$ cat src/rtl/m1_muldiv_pkg.sv
// Shared op codes, FSM encoding and helpers for the m1_muldiv iterative multiply/divide unit.
package m1_muldiv_pkg;

  localparam logic [1:0] MDU_OP_MUL_LO = 2'd0;
  localparam logic [1:0] MDU_OP_MUL_HI = 2'd1;
  localparam logic [1:0] MDU_OP_DIV    = 2'd2;
  localparam logic [1:0] MDU_OP_REM    = 2'd3;

  typedef enum logic [1:0] {
    S_IDLE = 2'd0,
    S_BUSY = 2'd1,
    S_FIX  = 2'd2
  } state_e;

  // DIV and REM share op[1]; MUL_LO/MUL_HI differ only in which product half is returned.
  function automatic logic op_is_div(input logic [1:0] op);
    return op[1];
  endfunction

endpackage

$ cat src/rtl/m1_muldiv_step.sv
// One radix-2 iteration: shift-add for multiply, restoring shift-subtract for divide.
// Divider path exists only when M1_MULDIV_DIV_EN is defined.
module m1_muldiv_step #(
  parameter int WIDTH = 32
) (
  input  logic             is_div,
  input  logic [WIDTH-1:0] opnd,
  input  logic [WIDTH-1:0] hi,
  input  logic [WIDTH-1:0] lo,
  output logic [WIDTH-1:0] hi_nxt,
  output logic [WIDTH-1:0] lo_nxt
);

  logic [WIDTH:0] sum;
`ifdef M1_MULDIV_DIV_EN
  logic [WIDTH:0] shifted;
  logic [WIDTH:0] diff;
`else
  logic unused_is_div;
  assign unused_is_div = is_div;
`endif

  always_comb begin
    // Multiply: {hi,lo} holds {partial product, remaining multiplier bits}.
    sum    = {1'b0, hi} + (lo[0] ? {1'b0, opnd} : {(WIDTH+1){1'b0}});
    hi_nxt = sum[WIDTH:1];
    lo_nxt = {sum[0], lo[WIDTH-1:1]};
`ifdef M1_MULDIV_DIV_EN
    // Divide: hi is the partial remainder, lo shifts dividend bits out and quotient bits in.
    shifted = {hi, lo[WIDTH-1]};
    diff    = shifted - {1'b0, opnd};
    if (is_div) begin
      if (!diff[WIDTH]) begin
        hi_nxt = diff[WIDTH-1:0];
        lo_nxt = {lo[WIDTH-2:0], 1'b1};
      end else begin
        hi_nxt = shifted[WIDTH-1:0];
        lo_nxt = {lo[WIDTH-2:0], 1'b0};
      end
    end
`endif
  end

endmodule

$ cat src/rtl/m1_muldiv.sv
// Iterative multiply/divide unit with an alternating-bit req/ack handshake, fixed WIDTH+2 latency.
// Define M1_MULDIV_DIV_EN to build the divider; otherwise DIV/REM complete in two edges with 0.
module m1_muldiv
  import m1_muldiv_pkg::*;
#(
  parameter int WIDTH = 32
) (
  input  logic             sys_clock_i,
  input  logic             sys_reset_n_i,
  input  logic [WIDTH-1:0] a_i,
  input  logic [WIDTH-1:0] b_i,
  input  logic [1:0]       op_i,
  input  logic             signed_i,
  input  logic             req_i,
  output logic             ack_o,
  output logic [WIDTH-1:0] result_o,
  output logic             busy_o
);

  localparam int CW = $clog2(WIDTH + 1);
  localparam logic [CW-1:0] LAST_STEP = CW'(WIDTH - 1);

  state_e           state_q, state_d;
  logic [WIDTH-1:0] opnd_q, opnd_d;
  logic [WIDTH-1:0] hi_q, hi_d;
  logic [WIDTH-1:0] lo_q, lo_d;
  logic [WIDTH-1:0] result_q, result_d;
  logic [1:0]       op_q, op_d;
  logic [CW-1:0]    cnt_q, cnt_d;
  logic             ack_q, ack_d;
  logic             neg_res_q, neg_res_d;
  logic             neg_rem_q, neg_rem_d;
  logic             div_zero_q, div_zero_d;

  logic [WIDTH-1:0]   mag_a, mag_b;
  logic [WIDTH-1:0]   step_hi, step_lo;
  logic [2*WIDTH-1:0] prod, prod_fix;
`ifdef M1_MULDIV_DIV_EN
  logic [WIDTH-1:0]   quot_fix, rem_fix;
`else
  logic unused_div;
  assign unused_div = neg_rem_q ^ div_zero_q;
`endif

  m1_muldiv_step #(.WIDTH(WIDTH)) u_step (
    .is_div (op_is_div(op_q)),
    .opnd   (opnd_q),
    .hi     (hi_q),
    .lo     (lo_q),
    .hi_nxt (step_hi),
    .lo_nxt (step_lo)
  );

  always_comb begin
    state_d    = state_q;
    opnd_d     = opnd_q;
    hi_d       = hi_q;
    lo_d       = lo_q;
    result_d   = result_q;
    op_d       = op_q;
    cnt_d      = cnt_q;
    ack_d      = ack_q;
    neg_res_d  = neg_res_q;
    neg_rem_d  = neg_rem_q;
    div_zero_d = div_zero_q;

    mag_a    = (signed_i && a_i[WIDTH-1]) ? -a_i : a_i;
    mag_b    = (signed_i && b_i[WIDTH-1]) ? -b_i : b_i;
    prod     = {hi_q, lo_q};
    prod_fix = neg_res_q ? -prod : prod;
`ifdef M1_MULDIV_DIV_EN
    // Divide by zero leaves the dividend in hi, so only the quotient needs forcing.
    quot_fix = div_zero_q ? {WIDTH{1'b1}} : (neg_res_q ? -lo_q : lo_q);
    rem_fix  = neg_rem_q ? -hi_q : hi_q;
`endif

    case (state_q)
      S_IDLE: begin
        if (req_i != ack_q) begin
          op_d       = op_i;
          neg_res_d  = signed_i & (a_i[WIDTH-1] ^ b_i[WIDTH-1]);
          neg_rem_d  = signed_i & a_i[WIDTH-1];
          div_zero_d = (b_i == '0);
          cnt_d      = '0;
          hi_d       = '0;
          if (op_is_div(op_i)) begin
`ifdef M1_MULDIV_DIV_EN
            lo_d    = mag_a;
            opnd_d  = mag_b;
            state_d = S_BUSY;
`else
            lo_d    = '0;
            opnd_d  = '0;
            state_d = S_FIX;
`endif
          end else begin
            lo_d    = mag_b;
            opnd_d  = mag_a;
            state_d = S_BUSY;
          end
        end
      end
      S_BUSY: begin
        hi_d  = step_hi;
        lo_d  = step_lo;
        cnt_d = cnt_q + 1'b1;
        if (cnt_q == LAST_STEP) state_d = S_FIX;
      end
      S_FIX: begin
        case (op_q)
          MDU_OP_MUL_LO: result_d = prod_fix[WIDTH-1:0];
          MDU_OP_MUL_HI: result_d = prod_fix[2*WIDTH-1:WIDTH];
`ifdef M1_MULDIV_DIV_EN
          MDU_OP_DIV:    result_d = quot_fix;
          default:       result_d = rem_fix;
`else
          default:       result_d = '0;
`endif
        endcase
        ack_d   = ~ack_q;
        state_d = S_IDLE;
      end
      default: state_d = S_IDLE;
    endcase
  end

  always_ff @(posedge sys_clock_i or negedge sys_reset_n_i) begin
    if (!sys_reset_n_i) begin
      state_q    <= S_IDLE;
      opnd_q     <= '0;
      hi_q       <= '0;
      lo_q       <= '0;
      result_q   <= '0;
      op_q       <= '0;
      cnt_q      <= '0;
      ack_q      <= 1'b0;
      neg_res_q  <= 1'b0;
      neg_rem_q  <= 1'b0;
      div_zero_q <= 1'b0;
    end else begin
      state_q    <= state_d;
      opnd_q     <= opnd_d;
      hi_q       <= hi_d;
      lo_q       <= lo_d;
      result_q   <= result_d;
      op_q       <= op_d;
      cnt_q      <= cnt_d;
      ack_q      <= ack_d;
      neg_res_q  <= neg_res_d;
      neg_rem_q  <= neg_rem_d;
      div_zero_q <= div_zero_d;
    end
  end

  // Handshake: a request is pending whenever req_i differs from ack_o; it is sampled only in IDLE.
  assign ack_o    = ack_q;
  assign result_o = result_q;
  assign busy_o   = (state_q != S_IDLE);

endmodule

$ cat config.mk
export PLATFORM = asap7
export DESIGN_NAME = m1_muldiv
export DESIGN_NICKNAME = d
export VERILOG_FILES = /design/src/rtl/m1_muldiv_pkg.sv /design/src/rtl/m1_muldiv_step.sv /design/src/rtl/m1_muldiv.sv
export SDC_FILE = /design/constraint.sdc
export NUM_CORES = 1
export LEC_CHECK = 0
export BUFFER_PORTS_ARGS = -buffer_cell BUFx4_ASAP7_75t_R
export CORE_ASPECT_RATIO = 0.5
export CORE_MARGIN = 1
export CORE_UTILIZATION = 65
export CORNER = BC
export DETAILED_ROUTE_END_ITERATION = 10
export GPL_TIMING_DRIVEN = 0
export HOLD_SLACK_MARGIN = 8.0
export PLACE_DENSITY_LB_ADDON = 0.25
export SLEW_MARGIN = 25
export SYNTH_ARGS = -nofsm -noshare
export SYNTH_HDL_FRONTEND = slang
export SYNTH_SLANG_ARGS = --single-unit
$ cat constraint.sdc
# times in ps, capacitances in fF
create_clock -name sys_clock_i -period 670 [get_ports sys_clock_i]
set_input_delay 33.5 -clock sys_clock_i [delete_from_list [all_inputs] [get_ports sys_clock_i]]
set_output_delay 33.5 -clock sys_clock_i [all_outputs]
set_load 2 [all_outputs]
[Word level (Yosys, flattened, before mapping)]
Cells that the tools add are included.
Storage, ports and cells
  output and inout bits: 34
  register bits: 140
  input bits: 70
  logic and storage cells: 50
Operators by class
  add/sub/neg operators: 5
  reductions and logical operators: 9
  eq/ne operators: 7
  bitwise operators: 3
  multiplexer cells: 17
Operator list (count)
  32-bit two-way mux: 7
  32-bit one-hot mux with 2 select lines: 3
  64-bit two-way mux: 1
  32-bit negation: 2
  64-bit negation: 1
  32-bit by 33-bit adder with 33-bit output: 1
  6-bit one-hot mux with 2 select lines: 1
  6-bit by 1-bit adder with 6-bit output (second input constant): 1
  6-bit by 5-bit equality test with 1-bit output (second input constant): 1
  2-bit two-way mux: 3
  6-bit two-way mux: 1
  2-bit AND reduction: 3
  2-bit by 1-bit equality test with 1-bit output (second input constant): 2
  2-bit zero test: 2
  2-bit != test (second input constant): 2
  2-bit one-hot mux with 2 select lines: 1
  2-bit nonzero test: 2
  2-bit equality test (second input constant): 1
  1-bit logical AND: 2
  1-bit bitwise AND: 1
  1-bit != test: 1
  1-bit inverter: 1
  1-bit XOR: 1

[Depth between registers and ports, before layout]
Gate-level depths: netlist of run 1.
  depth after elaboration: 5
  depth in mapped cells: 16

[Modules after synthesis]
From an unflattened synthesis of run 1, not the netlist that was laid out.
Unflattened totals
  cell total of the unflattened synthesis: 1762
  area total of the unflattened synthesis: 216.688 um2
Modules (own cells, without submodules)
  m1_muldiv: seq. area each 53.071 um2, instances 1, cells each 1153, area each 153.644 um2
  m1_muldiv_step: seq. area each 0.000 um2, instances 1, cells each 609, area each 63.044 um2

[Least setup slack after synthesis of run 1]
No wires, ideal clock.
  path kind: reg-to-reg
  from: reg lo_q[0]
  to: reg hi_q[25]
  library setup time: 14.6 ps
  buffers on the path: 6
  slack: 264.6 ps
  stages on the path, launching flop included: 17
  period minus slack after synthesis: 405.4 ps
  arrival: 390.7 ps
  path through: DFFASRHQNx1 -> BUFx3 -> BUFx3 -> BUFx3 -> BUFx2 -> BUFx2 -> BUFx2 -> NOR2x1 -> FAx1 -> AND2x2 -> OR3x1 -> AO21x1 -> AND3x1 -> OR3x1 -> OAI21x1 -> AND5x1 -> OR3x1
On the way
  cells in the longest elaborated chain, start to end: 3
Ends and longest elaborated chain
  start: declaration: line m1_muldiv.sv:26  | logic [WIDTH-1:0] lo_q, lo_d;
  start signal: assignment: line m1_muldiv.sv:144  | lo_q <= lo_d;
  32-bit two-way mux: line m1_muldiv_step.sv:25  | sum = {1'b0, hi} + (lo[0] ? {1'b0, opnd} : {(WIDTH+1){1'b0}});
  32-bit by 33-bit adder with 33-bit output: line m1_muldiv_step.sv:25
  32-bit one-hot mux with 2 select lines: line m1_muldiv.sv:77  | case (state_q)
  end signal: assignment: line m1_muldiv.sv:143  | hi_q <= hi_d;
  end: declaration: line m1_muldiv.sv:25  | logic [WIDTH-1:0] hi_q, hi_d;
Every way passes these cells.
A chain may end at the register's enable or synchronous reset.

[Worst setup path in the final report of run 1]
  from: reg lo_q[0]
  to: reg hi_q[27]
The elaborated chain is that of the path after synthesis.

==> impl_metrics.yaml, run 1 <==
status:
  status: "finished clean"
detailed_routing:
  first_pass_iters: 4
  ant_nets: 0
  dr_total_vias: 15553
  dr.first_iter.drc_count: 431
  wl_per_cell_um: 2.72
  routed_wl_mm: 4.86
  routed_via_density: 8.72
  drc: 0
timing:
  setup_viol: 0
  hold_viol_final: 0
  setup_tns_ps: 0
  fin_crit_sh: 0.727
  worst_slew_pin_slew_ps: 139
  skew_ps: 7.18
  timing.fmax_mhz: 2050
  holdWs_ps: 9.07
  drv_slew: 0
  post-route-min-period_ps: 487
  slew_headroom: 0.566
  rsz0062_at_grt: "no"
die:
  start_util: 0.667
  die-area_um2: 358
  std_cell_rows: 43
  ioPinCount: 104
  die_height_um: 13.9
  die_w_um: 25.8
  core_area_um2: 276
clocking:
  cts-htree-levels: 4
  ctsResizeCount: 0
  clk_latency_ps: 63
  clk_pin_slew_ps: 14
  cts_made_buffers: 17
  cts_setup_buffers: 0
  cts_hold_buf: 58
  numClockSinks: 140
  cts_buffer_depth: 2
  cts_root_buf: "BUFx8"
  cts_tree: "built"
global_route:
  grt_start_max_net_pins: 51
  grt_pass1_wl_mm: 7.37
  grt.overflow.total: 0
  grt_pass1_vias: 13799
  grtUsageTotal: 0.163
yosys:
  synth_common_cells: "140 x DFFASRHQNx1, 123 x XNOR2x2, 112 x BUFx2"
  ys.flop_type: "DFFASRHQNx1"
  synth.distinct_cells: 39
  synth_top_area_frac: 0.288
  syn_area_per_cell_um2: 0.135
  syn_inst: 1364
  syn-cell-area_um2: 184
  netlist_top_cells_area: "DFFASRHQNx1 29%, XNOR2x2 11%, OA21x2 4.9%"
  ys_seq_area_frac: 0.288
  yosysWarnings: 1
  synth_top_area_cell: "DFFASRHQNx1"
  synth.most_common_cell: "DFFASRHQNx1"
  synth-async-reset-ratio: 1.00
  synth_seq_cells: 140
setup_path:
  reg2reg_from: "lo_q[0]"
  worst_setup_path_end_kind: "flop"
  cp-start-kind: "flop"
  worstSetupPathType: "flop to flop"
  r2r_slack_ps: 183
  arrival_ps: 532
  required_ps: 714
  reg2regPathDepth: 16
  crit_fanout: 10
  timing.rr.end: "hi_q[27]"
worst_hold_path:
  hold_end: "lo_q[29]"
  hold_class: "input port to flop"
  hold_depth: 3
  hp-start: "b_i[29]"
place:
  placedCellCount: 1694
  gp_congestion: 0.656
  dp_hpwl_mm: 3.78
  io_buffers: 103
power:
  ir_worst_vdd_mv: 6.77
  cellPowerDensity_nw_per_um2: 13300
  leakage_uw: 0.128
finish:
  fillers: 1338
  drive_gt1_frac: 0.445
  finalNetCount: 1756
  stdcell_count: 1784
  diodes: 0
  area_delta_synth_final_pct: 17.0
job:
  cap_violations: 0
-- cell families (layout without fill, tap and decap cells) --
| group | after synthesis | count (layout) | synth area share |
|---|---|---|---|
| adders and majority gates | 14 | 14 | 0.0104 |
| other | 1 | 140 | 0.000238 |
| and+or+nand+nor | 419 | 419 | 0.215 |
| DFF | 140 | 140 | 0.288 |
| AOI/OAI and AO/OA | 406 | 406 | 0.273 |
| xor gates and xnor gates | 162 | 162 | 0.141 |
| buffers and inverters | 222 | 417 | 0.0712 |
-- worst max-delay path, stage by stage (launching register included) --
cell         delay [ps]
DFFASRHQNx1          39
BUFx3                20
BUFx3                24
BUFx3                28
BUFx2                35
BUFx2                34
BUFx2                36
NOR2x1               17
FAx1                 43
OA21x2               27
OA21x2               17
AO21x1               19
AND3x1               24
OA31x2               29
OA21x2               25
OA211x2              22
AO221x1              15
-- layout by cell type (no fill, tap or decap), types with 67 or more instances in the layout --
master | netlist | final
OR3x1 | 67 | 67
BUFx2 | 112 | 172
BUFx4 | 0 | 103
XNOR2x2 | 123 | 123
AO21x1 | 78 | 78
TIEHIx1 | 1 | 140
OA21x2 | 89 | 89
INVx1 | 107 | 107
AND2x2 | 76 | 76
DFFASRHQNx1 | 140 | 140
-- worst max-delay path by stage --
stage                     startpoint  slack (ps)  endpoint
after floorplan              lo_q[0]         265  hi_q[25]
after global placement       lo_q[0]         204  hi_q[25]
after detailed placement     lo_q[0]         200  hi_q[25]
after CTS                    lo_q[0]         197  hi_q[27]
after global routing         lo_q[0]         180  hi_q[27]
final                        lo_q[0]         183  hi_q[27]
-- per-stage QoR --
| stage | cell area (um^2) | util | worst slack (ps) | total power (uW) |
|---|---|---|---|---|
| 3_5_place_dp | 204 | 0.739 | 200 | 2390 |
| 3_3_place_gp | 203 | 0.736 | 204 | 2360 |
| 2_1_floorplan | 190 | - | 265 | 2080 |
| 4_1_cts | 215 | 0.780 | 197 | 2840 |
| 6_report | 215 | 0.780 | 183 | 2870 |
| 5_1_grt | 215 | 0.780 | 180 | 2940 |
-- cell type report --
cell class	instances	area, um^2	area share
Sequential cell	140	53.1	0.247
Multi-Input combinational cell	1001	118	0.547
Timing Repair Buffer	163	15.4	0.0715
Inverter	107	4.68	0.0217
Clock buffer	25	6.68	0.0310
Buffer	115	8.43	0.0391
Tie cell	140	6.12	0.0284
Tap cell	86	2.51	0.0116
Clock inverter	7	0.612	0.00284
-- per-layer routing --
metal  track usage  routed length, um  vias to the layer above
M1               -                  -                     5447
M2           0.376               1470                     8252
M3           0.317               2270                     1683
M4          0.0696                985                      167
M5          0.0388                133                        4
M6               0                  2                        0
M7               0                  0                        -
-- registers in the layout (all words and copies together), names as in the netlist --
| name | count |
|---|---|
| lo_q | 32 |
| state_q | 2 |
| cnt_q | 6 |
| opnd_q | 32 |
| op_q | 2 |
| neg_res_q | 1 |
| result_o | 32 |
| hi_q | 32 |
| ack_o | 1 |
-- where the power goes --
group	total, uW	switching (uW)	internal, uW
sequential	572	115	457
clock	440	152	288
combinational	1860	949	913
total	2870	1220	1660
Note: power is estimated with default switching activity, not from simulation.
==> run 2, diff against run 1 <==
Settings changed: CORE_UTILIZATION 65 to 62.
Clock period 670 ps to 490 ps, I/O delays scaled along.
==> run 2 against run 1 <==
  * Non-clock buffer count up 52
  * Cell count up 3.0%
  * Maximum frequency up 3.1%
  * Clock-buffer cell count up 1
  * Register-to-register slack worse by 170 ps
  * Clock power up 42%
  * Design area up 1.9%
  * Total power up 38%
  * Hold slack worse by 0.88 ps
  * Via count up 0.84%
  * Combinational power up 38%
  * Largest power group unchanged
==> impl_metrics.yaml, run 2 (synthesized netlist as in run 1, its figures left out) <==
timing:
  holdWs_ps: 8.19
  hold_viol_final: 0
  worst_slew_pin_slew_ps: 115
  drv_slew: 0
  post-route-min-period_ps: 472
  timing.fmax_mhz: 2120
  rsz0062_at_grt: "no"
  skew_ps: 7.12
  setup_tns_ps: 0
  setup_viol: 0
  fin_crit_sh: 0.964
  slew_headroom: 0.640
power:
  finalPower_uw: 3960
  cellPowerDensity_nw_per_um2: 18100
  leakage_uw: 0.131
  ir_worst_vdd_mv: 7.75
setup_path:
  cp-start-kind: "flop"
  crit_fanout: 19
  arrival_ps: 518
  worst_setup_path_end_kind: "flop"
  required_ps: 536
  worstSetupPathType: "flop to flop"
detailed_routing:
  dr.first_iter.drc_count: 545
  wl_m2_mm: 1.54
  routed_wl_mm: 4.96
  routed_via_density: 8.53
  drc: 0
  wl_m4_um: 970
  dr_total_vias: 15684
  wl_per_cell_um: 2.70
  wl_m3_mm: 2.32
  ant_nets: 0
  first_pass_iters: 4
worst_hold_path:
  hold_class: "input port to flop"
global_route:
  grt.overflow.total: 0
  grt_pass1_wl_mm: 7.54
  grt_start_max_net_pins: 55
  grtUsageTotal: 0.162
  grt_pass1_vias: 13985
finish:
  multi_input_area_um2: 118
  finalNetCount: 1808
  stdcell_count: 1838
  fillers: 1372
  seqCellArea_um2: 53.1
  drive_gt1_frac: 0.461
  post-route-cell-area_um2: 219
  final_cell_mix: "223 x BUFx2, 140 x DFFASRHQNx1, 140 x TIEHIx1, 123 x XNOR2x2, 107 x INVx1"
  diodes: 0
  layout_commonest_cell: "BUFx2"
  area_delta_synth_final_pct: 19.2
die:
  ioPinCount: 104
  die_height_um: 14.2
  start_util: 0.637
  die-area_um2: 374
  die_w_um: 26.4
  core_area_um2: 289
  std_cell_rows: 44
clocking:
  cts_root_buf: "BUFx8"
  clk_pin_slew_ps: 11
  cts_made_buffers: 17
  cts-htree-levels: 4
  cts_tree: "built"
  clk_latency_ps: 63
  cts_buffer_depth: 2
  numClockSinks: 140
place:
  io_buffers: 103
  place_area_um2: 204
  dp_hpwl_mm: 3.81
  gp_congestion: 0.659
  placedCellCount: 1696
status:
  status: "finished clean"
job:
  cap_violations: 0
run 2: cell types whose count changed in the layout (fill, tap and decap cells not counted), sizes merged:
cell,delta
BUF,+53
INV,-1
run 2: stage by stage:
stage | util | worst slack, ps
finish | 0.760 | 17.5
detailed placement | 0.706 | 18.8
global route | 0.760 | 10.4
global placement | 0.704 | 22.6
CTS | 0.760 | 16.3
floorplan | - | 84.6
run 2: cell type report:
type / count / share of cell area
buffer: 114 / 0.0381
clock buffer: 26 / 0.0320
clock inverter: 6 / 0.00239
inverter: 107 / 0.0213
multi-input combinational: 1001 / 0.537
sequential: 140 / 0.242
tap: 88 / 0.0117
tie: 140 / 0.0279
timing repair buffer: 216 / 0.0878
run 2: path summary, 6_finish.rpt:
| path | from | cells after the start | endpoint | slack (ps) |
|---|---|---|---|---|
| hold / removal | b_i[0] | 4 | lo_q[0] | 8 |
| setup reg to reg | lo_q[0] | 15 | hi_q[25] | 18 |
| hold reg to reg | cnt_q[3] | 1 | cnt_q[3] | 42 |
| min in group asynchronous | sys_reset_n_i | 5 | hi_q[15] | 14 |
| max in group asynchronous | sys_reset_n_i | 5 | hi_q[13] | 415 |
| setup / recovery | lo_q[0] | 15 | hi_q[25] | 18 |
run 2: critical path, cell delays in order, from the launching register on:
cell and delay (ps):
DFFASRHQNx1 38, BUFx3 21, BUFx3 23, BUFx3 29
BUFx2 45, BUFx2 41, NOR2x1 18, FAx1 33
AND2x2 26, OR3x1 22, AO21x1 21, AND3x1 18
OR3x1 30, OAI21x1 24, AND5x1 33, OR3x1 13
run 2: routing by layer:
layer	track usage	share of wire
M5	0.0332	0.026
M4	0.0654	0.20
M2	0.373	0.31
M7	0	0
M6	0	0.00060
M3	0.320	0.47
run 2: power by group:
group | internal, uW | switching (uW) | leakage [uW]
Sequential | 624 | 156 | 0.0152
Combinational | 1260 | 1300 | 0.109
Clock | 416 | 207 | 0.00737
Total | 2300 | 1670 | 0.131
run 2: repair_timing:
action / CTS / global route
setup buffers: 0 / 1
gates resized for setup: 0 / 0
hold buffers: 110 / 0
endpoints found under the hold margin: 108 / 0
endpoints found under the setup margin: 0 / 3
